$ cat config.mk
export PLATFORM = asap7
export DESIGN_NAME = arb_mux2_ctrl
export DESIGN_NICKNAME = d
export VERILOG_FILES = /design/src/rtl/arb_mux2_ctrl.sv
export SDC_FILE = /design/constraint.sdc
export NUM_CORES = 1
export LEC_CHECK = 0
export BUFFER_PORTS_ARGS = -buffer_cell BUFx2_ASAP7_75t_R
export CORE_AREA = 1.5 1.5 7.1 7.3
export CORNER = TC
export DETAILED_ROUTE_END_ITERATION = 10
export DIE_AREA = 0 0 8.6 8.8
export PLACE_DENSITY = 0.8
export SYNTH_ARGS = -nofsm -noshare
export SYNTH_HDL_FRONTEND = slang
export SYNTH_SLANG_ARGS = --single-unit
$ cat constraint.sdc
# times in ps, capacitances in fF
create_clock -name i_clk -period 684 [get_ports i_clk]
set_clock_uncertainty 15 [all_clocks]
set_input_delay 136.8 -clock i_clk [delete_from_list [all_inputs] [get_ports i_clk]]
set_output_delay 136.8 -clock i_clk [all_outputs]
set_load 1 [all_outputs]
$ cat src/rtl/arb_mux2_ctrl.sv
// arb_mux2_ctrl
//   Bounded-burst round-robin arbiter for two valid/ready requesters (A, B)
//   feeding one registered output channel. The current owner keeps the
//   channel until it idles or, while the other side waits, until it has
//   made MAX_BURST consecutive transfers.
//
// Parameters
//   W          data width
//   MAX_BURST  consecutive transfers per owner while the other side is valid (1..15)
//
// Ports
//   i_clk, i_rst_n          clock (rising edge), async active-low reset
//   i_a_valid/o_a_ready/i_a_data   requester A handshake and data
//   i_b_valid/o_b_ready/i_b_data   requester B handshake and data
//   o_valid/i_ready/o_data  registered output channel
//   o_sel                   source of o_data: 1 = A, 0 = B
//   o_owner                 FSM state: 0 IDLE, 1 OWN_A, 2 OWN_B
//
// Optional build macro
//   ARB_MUX2_ASSERT_EN      compiles the embedded protocol/X checks

module arb_mux2_ctrl #(
    parameter int W         = 8,
    parameter int MAX_BURST = 4
) (
    input  logic         i_clk,
    input  logic         i_rst_n,
    input  logic         i_a_valid,
    output logic         o_a_ready,
    input  logic [W-1:0] i_a_data,
    input  logic         i_b_valid,
    output logic         o_b_ready,
    input  logic [W-1:0] i_b_data,
    output logic         o_valid,
    input  logic         i_ready,
    output logic [W-1:0] o_data,
    output logic         o_sel,
    output logic [1:0]   o_owner
);

    typedef enum logic [1:0] {
        IDLE  = 2'd0,
        OWN_A = 2'd1,
        OWN_B = 2'd2
    } state_t;

    localparam logic [3:0] MAX_B = 4'(MAX_BURST);

    state_t     state, state_nxt;
    logic [3:0] cnt, cnt_nxt;
    logic       load_en;
    logic       gnt_a, gnt_b;

    // Output register is free when empty or being drained this cycle.
    assign load_en = !o_valid | i_ready;

    always_ff @(posedge i_clk or negedge i_rst_n) begin
        if (!i_rst_n) begin
            state <= IDLE;
            cnt   <= 4'd0;
        end else begin
            state <= state_nxt;
            cnt   <= cnt_nxt;
        end
    end

    always_comb begin
        state_nxt = state;
        cnt_nxt   = cnt;
        gnt_a     = 1'b0;
        gnt_b     = 1'b0;
        if (load_en) begin
            unique case (state)
                IDLE: begin
                    if (i_a_valid) begin
                        gnt_a     = 1'b1;
                        state_nxt = OWN_A;
                        cnt_nxt   = 4'd1;
                    end else if (i_b_valid) begin
                        gnt_b     = 1'b1;
                        state_nxt = OWN_B;
                        cnt_nxt   = 4'd1;
                    end
                end
                OWN_A: begin
                    // Burst limit only matters when B is actually waiting.
                    if (i_a_valid && (!i_b_valid || cnt < MAX_B)) begin
                        gnt_a   = 1'b1;
                        cnt_nxt = (cnt == 4'hF) ? cnt : cnt + 4'd1;
                    end else if (i_b_valid) begin
                        gnt_b     = 1'b1;
                        state_nxt = OWN_B;
                        cnt_nxt   = 4'd1;
                    end else begin
                        state_nxt = IDLE;
                        cnt_nxt   = 4'd0;
                    end
                end
                OWN_B: begin
                    if (i_b_valid && (!i_a_valid || cnt < MAX_B)) begin
                        gnt_b   = 1'b1;
                        cnt_nxt = (cnt == 4'hF) ? cnt : cnt + 4'd1;
                    end else if (i_a_valid) begin
                        gnt_a     = 1'b1;
                        state_nxt = OWN_A;
                        cnt_nxt   = 4'd1;
                    end else begin
                        state_nxt = IDLE;
                        cnt_nxt   = 4'd0;
                    end
                end
                default: begin
                    state_nxt = IDLE;
                    cnt_nxt   = 4'd0;
                end
            endcase
        end
    end

    assign o_a_ready = load_en & gnt_a;
    assign o_b_ready = load_en & gnt_b;
    assign o_owner   = state;

    always_ff @(posedge i_clk or negedge i_rst_n) begin
        if (!i_rst_n) begin
            o_valid <= 1'b0;
            o_data  <= '0;
            o_sel   <= 1'b0;
        end else if (load_en) begin
            if (gnt_a | gnt_b) begin
                o_valid <= 1'b1;
                o_data  <= gnt_a ? i_a_data : i_b_data;
                o_sel   <= gnt_a;
            end else begin
                // Nothing granted: drop valid, keep last data/sel visible.
                o_valid <= 1'b0;
            end
        end
    end

`ifdef ARB_MUX2_ASSERT_EN
    always_comb begin
        if (i_rst_n) begin
            assert final (^{o_sel, o_valid, o_owner} !== 1'bx)
                else $error("o_sel/o_valid/o_owner unknown after reset");
        end
        assert final (!(o_a_ready & o_b_ready))
            else $error("o_a_ready and o_b_ready both asserted");
        assert final (!o_a_ready || i_a_valid)
            else $error("o_a_ready without i_a_valid");
        assert final (!o_b_ready || i_b_valid)
            else $error("o_b_ready without i_b_valid");
        assert final (o_owner != 2'd3)
            else $error("o_owner illegal encoding 3");
    end

    // Remember the pre-edge output and whether it was stalled, then check
    // that a stalled output did not move across the edge.
    logic         stall_q;
    logic [W-1:0] data_q;
    logic         sel_q;

    always_ff @(posedge i_clk or negedge i_rst_n) begin
        if (!i_rst_n) begin
            stall_q <= 1'b0;
            data_q  <= '0;
            sel_q   <= 1'b0;
        end else begin
            stall_q <= o_valid & !i_ready;
            data_q  <= o_data;
            sel_q   <= o_sel;
        end
    end

    always_comb begin
        if (i_rst_n && stall_q) begin
            assert final ({o_data, o_sel} === {data_q, sel_q})
                else $error("o_data/o_sel changed during output stall");
        end
    end
`endif

endmodule

* Word level (Yosys, flattened, before mapping)
Cells that the tools add are included.
W data, S select, Z words.
** Cells by class
- Bitwise operators :: 4
- Order comparisons :: 1
- Eq/ne operators :: 6
- Mux-type cells :: 28
- $add $sub $neg :: 1
- Reductions and logical operators :: 11
** Operators with widths (count)
- $mux W4 :: 5
- $mux W1 :: 13
- $pmux W4 S3 :: 1
- $mux W2 :: 5
- $mux W8 :: 1
- $pmux W1 S3 :: 2
- $pmux W2 S3 :: 1
- $add A4 B1 Y4 const B :: 1
- $eq A4 B4 Y1 const B :: 1
- $lt A4 B3 Y1 const B :: 1
- $ne A2 B2 Y1 const B :: 2
- $reduce_and A2 Y1 :: 2
- $reduce_and A4 Y1 :: 1
- $logic_not A1 Y1 :: 3
- $ne A3 B3 Y1 const B :: 1
- $and A1 B1 Y1 :: 2
- $eq A2 B1 Y1 const B :: 1
- $eq A2 B2 Y1 const B :: 1
- $logic_and A1 B1 Y1 :: 2
- $logic_not A2 Y1 :: 1
- $logic_or A1 B1 Y1 :: 2
- $or A1 B1 Y1 :: 2
** Word-level totals
- Logic and storage cells :: 56
- Bits of input ports :: 21
- Register bits after elaboration :: 16
- Output and inout port bits :: 14

* Depth between registers and ports, before layout
Gate-level depths: netlist of run 1.
- Depth in word-level cells :: 8
- Gate-level depth with buffers :: 7
- Mapped depth without buffers :: 5

* Worst setup path after synthesis of run 1
No wires, ideal clock.
- Kind :: input port to output port
- Start :: in i_a_valid
- End :: out o_b_ready
- Cell stages on the path :: 6
- Buffers on the path :: 2
- Data required time :: 532.2 ps
- Path slack :: 258.5 ps
- Data arrival time :: 273.7 ps
- Cell sequence :: BUFx6f AND2x2 AO21x1 OR4x1 BUFx2 INVx1
** Between the ends
- Cells in the longest elaborated chain, start to end :: 7
- Elaborated cells between the ends (all ways) :: 10
- Classes of those cells :: mux (5); bitwise (1); reduce/logical (4)
** RTL lines
- from (decl) :: RTL line 28 : input logic i_a_valid,
- $logic_not A1 Y1 :: RTL line 100 : if (i_b_valid && (!i_a_valid || cnt < MAX_B)) begin
- $logic_or A1 B1 Y1 :: RTL line 100
- $logic_and A1 B1 Y1 :: RTL line 100
- $mux W1 :: RTL line 100
- $pmux W1 S3 (*) :: RTL line 73 : unique case (state)
- $mux W1 (*) :: RTL line 72 : if (load_en) begin
- $and A1 B1 Y1 (*) :: RTL line 121 : assign o_b_ready = load_en & gnt_b;
- to (decl) :: RTL line 32 : output logic o_b_ready,
Every way passes the cells marked *; elsewhere a longest branch is shown, timed or not.

* Worst setup path after layout of run 1
Ends and elaborated chain as after synthesis.

==> reports/results.tsv, run 1 <==
metric	value	unit
run status	finished clean	
Worst-Skew Late Latency	42	ps
Critical-path top delay cell	OR4x1	
Area Growth Syn to Fin	23.8	%
Nets	178	
post-synthesis cell count	112	
total power after layout	0.145	mW
GRT Util Overall	4.83	%
Worst Path Max Fanout	10	
critical path class	in -> out	
Yosys reg bits	16	
maximum VDD drop	4240	uV
filler cell count in the final layout	184	
RSZ-0062 raised after global routing	no	
first-pass GRT wire length	477	um
fin util	58.3	%
FF-to-FF Start	cnt[2]	
DRT antenna net count	0	
die width	8.60	um
critical path's largest stage delay	61	ps
synthesized area per cell	0.133	um^2
most frequent CP cell	BUFx2	
most frequent cells in the layout	BUFx2, INVx1, DFFASRHQNx1, TIEHIx1, NAND2x1	
Yosys top cell area share	40.8	%
DP Cell Count	194	
drt pass-1 iters	2	
Cell Area, Synth	14.9	um^2
number of global-route vias before repair	1093	
reg2reg setup slack	393	ps
DP Wirelength	251	um
Fmax	2150	MHz
crit path launch type	input pin	
post-CTS setup repair buffer count	0	
hold path endpoint	o_valid	
HP Class	reg -> reg	
Period minus WS final	465	ps
Fin. Hold Viols	0	
GPL Wtd Cong	0.509	
starting density of the core	47.1	%
clock-pin slew on the worst setup and hold paths	27	ps
Top Ports	35	
initial DRC count	10	
average vias per placed instance	5.82	
Yosys top cell by area	DFFASRHQNx1	
grt total ovfl	0	
final setup fails	0	
required time worst endpoint	532	ps
DR WL/cell	1.54	um
Leak	11.5	nW
pin count of the biggest net entering global routing	17	
Max Cap Violations	0	
sequential area share after synthesis	40.8	%
Clock Path Buffers	2	
PortBufs	34	
worst-path cell chain	BUFx2 > AND2x2 > AO21x1 > OR4x1 > INVx1 > BUFx2	
R2R depth	5	
clock root buffer	BUFx2	
CP endpoint kind	primary output	
Hold Crit Depth	1	
count of cell types in the netlist	30	
hold_buf cts	0	
DIE AREA	75.7	um^2
Core ar.	31.5	um^2
CTS Buf Count	3	
TNS Setup	0	ps
worst path arrival time	313	ps
Slew @ Worst Pin	88.8	ps
worst hold start	o_valid	
fraction of layout cells with a size suffix above 1	37.4	%
H-tree depth	1	
ranking of synthesized cells by area	DFFASRHQNx1, OA211x2, NAND2x1	
worst hold slack	48.9	ps
period utilization	68.0	%
row count	21	
CTS tree	done	
via count	1147	
most common cell after layout, fill and taps aside	BUFx2	
PwrDens	7890	nW/um^2
Inserted Diodes	0	
Layout Cells excl Fill	197	
CTS Sinks	16	
post-detailed-routing wire length	304	um
die span in y	8.80	um
RR Endpoint	o_data[3]	
Slew Limit Fails	0	
DRC Markers	0	
relative slew slack	72.3	%
post_cts resized	0	
synth warn	1	
==> critical path: cells and delay by family <==
kind	cells	cell delay (ps)
simple gates	2	89
compound gates	1	21
buf+inv	3	64
==> cell type report <==
class                   instances  area, um^2  share of cell area [%]
repair buffers                 34        2.48                    13.5
tie cells                      16       0.700                    3.80
inverters                      18       0.831                    4.52
clock buffers                   3       0.219                    1.19
flip-flops and latches         16        6.07                    33.0
multi-input cells              68        6.88                    37.4
well taps                      42        1.22                    6.66
==> metrics by stage <==
stage	cell area, um^2	setup WS, ps
2_1_floorplan	15.5	259
3_3_place_gp	18.2	221
3_5_place_dp	18.2	219
4_1_cts	18.4	219
5_1_grt	18.4	211
6_report	18.4	219
==> synth_stat cells, drive strengths merged <==
cell / instances
DFFASRHQN: 16
OAI21: 1
OR2: 2
AO22: 2
AND2: 1
OAI22: 1
AO32: 1
OA22: 1
INV: 18
OR4: 3
NAND2: 13
AOI22: 1
NOR2: 7
OA211: 10
OA21: 2
AOI21: 2
OR3: 10
AND3: 4
TIEHI: 1
AND4: 2
AO21: 5
BUF: 9
==> kinds of logic after synthesis <==
logic type | count (synthesis) | synth area share, %
buffers and inverters | 27 | 12.6
AND/OR/NAND/NOR | 42 | 26.3
flip-flops | 16 | 40.8
other | 1 | 0.294
AO/OA/AOI/OAI | 26 | 20.0
==> registers in the layout, summed over array words and instances, names as in the netlist <==
register and flops:
o_data 8, cnt 4, o_owner 2, o_sel 1, o_valid 1
==> routing by layer <==
layer | vias up | wire (um) | GRT usage (%)
M3 | 89 | 141 | 9.64
M2 | 584 | 106 | 9.66
M7 | - | 0 | 0
M1 | 445 | - | -
M5 | 0 | 30 | 3.35
M4 | 29 | 26 | 1.00
M6 | 0 | 0 | 0
==> how the worst max path moves through the flow <==
stage	start	to	slack [ps]	depth (start not counted)
6_report	i_a_valid	o_b_ready	219	6
5_1_grt	i_a_valid	o_b_ready	211	6
4_1_cts	i_a_valid	o_b_ready	219	6
3_5_place_dp	i_a_valid	o_b_ready	219	6
3_3_place_gp	i_a_valid	o_b_ready	221	6
2_1_floorplan	i_a_valid	o_b_ready	259	6
==> power breakdown <==
part	switching (mW)	leakage, nW	total [mW]	internal (mW)
clock network	0.00794	0.205	0.0125	0.00457
registers	0.0146	2.87	0.0592	0.0446
logic	0.0336	8.44	0.0735	0.0399
No activity file was read; power rests on OpenSTA's default activity.
==> run 2, diff against run 1 <==
- CORE_AREA: 1.5 1.5 7.1 7.3 -> 1.5 1.5 7.3 7.5
- DIE_AREA: 0 0 8.6 8.8 -> 0 0 8.8 9
- PLACE_DENSITY: 0.8 -> 0.78
- clock period: 684 -> 410 ps (I/O delays scaled with it)
==> run 2 against run 1 <==
  * Final area grew 1.9%
  * Combinational power grew 69%
  * Sequential power grew 67%
  * Worst setup slack lost 200 ps
  * Register-to-register slack lost 280 ps
  * Largest cell class unchanged
  * Highest routed layer unchanged
==> reports/results.tsv, run 2 (synthesis results as in run 1) <==
metric	value	unit	change
first-pass GRT wire length	515	um	+8.0%
period utilization	94.2	%	
Period minus WS final	386	ps	
Core ar.	32.8	um^2	+3.9%
HP Class	in -> async		
run status	finished clean		
critical path class	reg -> out		
Nets	180		+1.1%
worst path arrival time	289	ps	-24 ps
Top Ports	35		unchanged
grt total ovfl	0		unchanged
GPL Wtd Cong	0.478		-6.0%
H-tree depth	1		unchanged
DP Wirelength	258	um	+2.7%
RSZ-0062 raised after global routing	no		
Buf/Inv on CP	1		-2
worst-path cell chain	NAND2x2 > AND3x1 > OR4x1 > NOR2x1 > BUFx2		
CTS tree	done		
die span in y	9	um	+2.3%
crit path launch type	flop		
clock-pin slew on the worst setup and hold paths	29	ps	+2 ps
starting density of the core	45.3	%	-1.8 points
via count	1143		-0.35%
Largest Register	o_data		
most common cell after layout, fill and taps aside	BUFx2		
maximum VDD drop	6700	uV	+58%
most frequent cells in the layout	BUFx2, INVx1, DFFASRHQNx1, TIEHIx1, NAND2x1		
Post-DP Area	18.4	um^2	+0.96%
number of global-route vias before repair	1094		+0.091%
CP endpoint kind	primary output		
Fin. Hold Viols	0		unchanged
Area Growth Syn to Fin	26.2	%	
Slew @ Worst Pin	88.3	ps	-0.453 ps
total power after layout	0.254	mW	+75%
die width	8.80	um	+2.3%
drt pass-1 iters	3		+1
GRT Util Overall	5.11	%	+0.28 points
clock root buffer	BUFx2		
Crit path max-delay family	simple AND/OR/NAND/NOR gates		
average vias per placed instance	5.72		-1.8%
final setup fails	0		unchanged
required time worst endpoint	313	ps	-219 ps
hold_buf cts	0		unchanged
fraction of layout cells with a size suffix above 1	38.6	%	+1.2 points
Leak	12.0	nW	+4.3%
Clock Path Buffers	2		unchanged
pin count of the biggest net entering global routing	17		unchanged
CTS Buf Count	3		unchanged
Inserted Diodes	0		unchanged
Max Cap Violations	0		unchanged
CTS Sinks	16		unchanged
DR WL/cell	1.59	um	+3.0%
Critical-path top delay cell	DFFASRHQNx1		
Slew Limit Fails	0		unchanged
max reg flops	8		unchanged
Final Cell Area	18.7	um^2	+1.9%
Worst Path Max Fanout	9		-1
post-detailed-routing wire length	318	um	+4.6%
PortBufs	34		unchanged
post-CTS setup repair buffer count	0		unchanged
PwrDens	13500	nW/um^2	+72%
Fmax	2590	MHz	
relative slew slack	72.4	%	+0.14 points
DRT antenna net count	0		unchanged
post_cts resized	0		unchanged
TNS Setup	0	ps	unchanged
row count	21		unchanged
DRC Markers	0		unchanged
Worst-Skew Late Latency	44	ps	about the same
initial DRC count	40		+30
DIE AREA	79.2	um^2	+4.7%
critical path's largest stage delay	90	ps	+28 ps
==> run 2: changes by cell type in the layout (fill, tap and decap cells not counted) <==
cell   before  now
BUFx3       0    2
BUFx8       0    1
==> run 2: final cells by class <==
cell class	count	area, um^2
fillers	173	14.0
multi-input cells	68	6.88
flip-flops and latches	16	6.07
repair buffers	36	2.65
well taps	42	1.22
inverters	18	0.831
tie cells	16	0.700
clock buffers	4	0.394
==> run 2: worst paths after layout <==
kind | depth (start not counted) | slack, ps | start | endpoint
min reg2reg | 1 | 47 | o_valid | o_valid
min | 1 | 24 | i_rst_n | cnt[0]
max reg2reg | 5 | 117 | cnt[2] | o_data[1]
min in group i_clk | 2 | 30 | i_ready | o_valid
max in group asynchronous | 1 | 334 | i_rst_n | o_data[5]
max | 5 | 24 | cnt[2] | o_a_ready
==> run 2: power breakdown <==
part	internal [mW]	total (mW)	leakage, nW	switching [mW]
logic	0.0679	0.124	8.70	0.0565
clock network	0.0157	0.0305	0.443	0.0148
registers	0.0744	0.0989	2.87	0.0245
==> run 2: routing by layer <==
metal  vias up  wire length [um]  GRT usage [%]
M7           -                 0              0
M6           0                 0              0
M5           0                28           3.12
M4          22                25          0.930
M3          71               151           9.59
M2         600               113           11.5
M1         450                 -              -
==> run 2: through the flow <==
step / cells / setup slack [ps] / utilization (%) / hold WS (ps)
global route: 200 / 10.1 / 57.2 / 24.1
floorplan: 127 / 94.1 / - / 45.2
detailed placement: 196 / 70.2 / 56.0 / 49.1
finish: 200 / 23.6 / 57.2 / 24.4
CTS: 200 / 23.7 / 57.2 / 24.6
global placement: 196 / 72.6 / 56.0 / 47.8
==> run 3, diff against run 2 <==
- ABC_AREA: unset -> 0
- CORE_AREA: 1.5 1.5 7.3 7.5 -> 1 1 7.7 7.9
- DIE_AREA: 0 0 8.8 9 -> 0 0 8.7 8.9
- PLACE_DENSITY: 0.78 -> 0.63
==> run 3 against run 2 <==
  * Via count rose by 0.79%
  * Flip-flop and latch count unchanged
  * Worst setup slack got worse by 3.7 ps
  * Wire length is 0.31% higher
  * Critical endpoint unchanged
  * Global-route usage increased by 0.099 points
  * Largest power group unchanged
  * First-iteration DRC count fell by 33%
  * Highest routed layer unchanged
  * Final area increased by 1.2%
  * Die area decreased by 2.2%
==> reports/results.tsv, run 3 (synthesis results as in run 1) <==
metric	value	unit	change
run status	finished clean		
Slew @ Worst Pin	89.2	ps	+0.839 ps
M3 WL	142	um	-6.0%
Fin. Hold Viols	0		unchanged
critical path class	reg -> out		
die width	8.70	um	-1.1%
Inserted Diodes	0		unchanged
hold_buf cts	0		unchanged
TNS Setup	0	ps	unchanged
CTS tree	done		
Worst Path Max Fanout	9		unchanged
M4 Wirelength	31	um	+24%
FF-to-FF Start	cnt[2]		
H-tree depth	1		unchanged
reg2reg setup slack	114	ps	-3 ps
DRT M2 WL	133	um	+18%
Critical-path top delay cell	DFFASRHQNx1		
HP Class	in -> async		
first-pass GRT wire length	511	um	-0.78%
CP endpoint kind	primary output		
drt pass-1 iters	3		unchanged
DRC Markers	0		unchanged
Max Cap Violations	0		unchanged
DP Wirelength	248	um	-3.9%
Nets	180		unchanged
fin util	42.3	%	-15 points
RR Endpoint	o_data[6]		
CTS Sinks	16		unchanged
GRT Util Overall	5.21	%	+0.099 points
Layout Cells excl Fill	208		+4.0%
Worst-Skew Late Latency	45	ps	about the same
pin count of the biggest net entering global routing	17		unchanged
grt total ovfl	0		unchanged
RSZ-0062 raised after global routing	no		
Top Ports	35		unchanged
Largest Register	o_data		
Slew Limit Fails	0		unchanged
row count	25		+19%
relative slew slack	72.1	%	-0.26 points
post-detailed-routing wire length	319	um	+0.31%
PwrDens	13400	nW/um^2	-1.1%
PortBufs	34		unchanged
DRT antenna net count	0		unchanged
Highest Signal Layer	M5		
Clock Path Buffers	2		unchanged
DR WL/cell	1.53	um	-3.5%
most common cell after layout, fill and taps aside	BUFx2		
required time worst endpoint	313	ps	about the same
Fmax	2560	MHz	-0.94%
number of global-route vias before repair	1119		+2.3%
most frequent cells in the layout	BUFx2, INVx1, DFFASRHQNx1, TIEHIx1, NAND2x1		
worst path arrival time	293	ps	+4 ps
final setup fails	0		unchanged
CTS Buf Count	3		unchanged
Leak	12.0	nW	unchanged
pre-CTS setup slack	66.9	ps	-3.26 ps
via count	1152		+0.79%
initial DRC count	27		-33%
fraction of layout cells with a size suffix above 1	38.6	%	unchanged
DIE AREA	77.4	um^2	-2.2%
period utilization	95.1	%	+0.90 points
filler cell count in the final layout	237		+37%
die span in y	8.90	um	-1.1%
maximum VDD drop	2240	uV	-67%
GPL Wtd Cong	0.493		+3.1%
R2R depth	5		unchanged
critical path's largest stage delay	89	ps	about the same
worst-path cell chain	NAND2x2 > AND3x1 > OR4x1 > NOR2x1 > BUFx2		
Area Growth Syn to Fin	27.8	%	
Crit path max-delay family	simple AND/OR/NAND/NOR gates		
clock root buffer	BUFx2		
DP Cell Count	204		+4.1%
average vias per placed instance	5.54		-3.1%
fin worst setup slack	19.9	ps	-3.68 ps
cell count along the critical path	5		unchanged
max reg flops	8		unchanged
post-CTS setup repair buffer count	0		unchanged
Core ar.	44.8	um^2	+37%
starting density of the core	33.1	%	-12 points
Period minus WS final	390	ps	+3.68 ps
clock-pin slew on the worst setup and hold paths	30	ps	+2 ps
Buf/Inv on CP	1		unchanged
crit path launch type	flop		
post_cts resized	0		unchanged
run 3: per-stage QoR:
step	instance area, um^2	total power, mW	hold slack [ps]
after global routing	19.0	0.265	21.3
after global placement	18.6	0.223	47.5
final	19.0	0.254	22.8
after CTS	19.0	0.256	23.3
after floorplan	15.5	0.199	45.2
after detailed placement	18.6	0.226	49.1
run 3: area by class of cell:
cell class / count / area, um^2 / area share, %
inverters: 18 / 0.831 / 4.38
repair buffers: 36 / 2.65 / 14.0
flip-flops and latches: 16 / 6.07 / 32.0
well taps: 50 / 1.46 / 7.68
tie cells: 16 / 0.700 / 3.69
clock buffers: 4 / 0.394 / 2.07
multi-input cells: 68 / 6.88 / 36.3
run 3: where the power goes:
group | internal [mW] | switching (mW) | total (mW)
Sequential | 0.0744 | 0.0243 | 0.0987
Combinational | 0.0679 | 0.0569 | 0.125
Clock | 0.0157 | 0.0150 | 0.0306
run 3: worst max path at each step:
stage | startpoint | endpoint | slack, ps
3_3_place_gp | i_b_valid | o_a_ready | 71
2_1_floorplan | i_a_valid | o_b_ready | 94
3_5_place_dp | i_b_valid | o_a_ready | 67
6_report | cnt[2] | o_a_ready | 20
4_1_cts | cnt[2] | o_a_ready | 19
5_1_grt | cnt[2] | o_a_ready | 9
run 3: layer usage:
layer	GRT usage (%)	vias up
M7	0	-
M6	0	0
M5	1.87	0
M4	1.64	14
M3	10.1	80
M2	11.7	608
M1	-	450
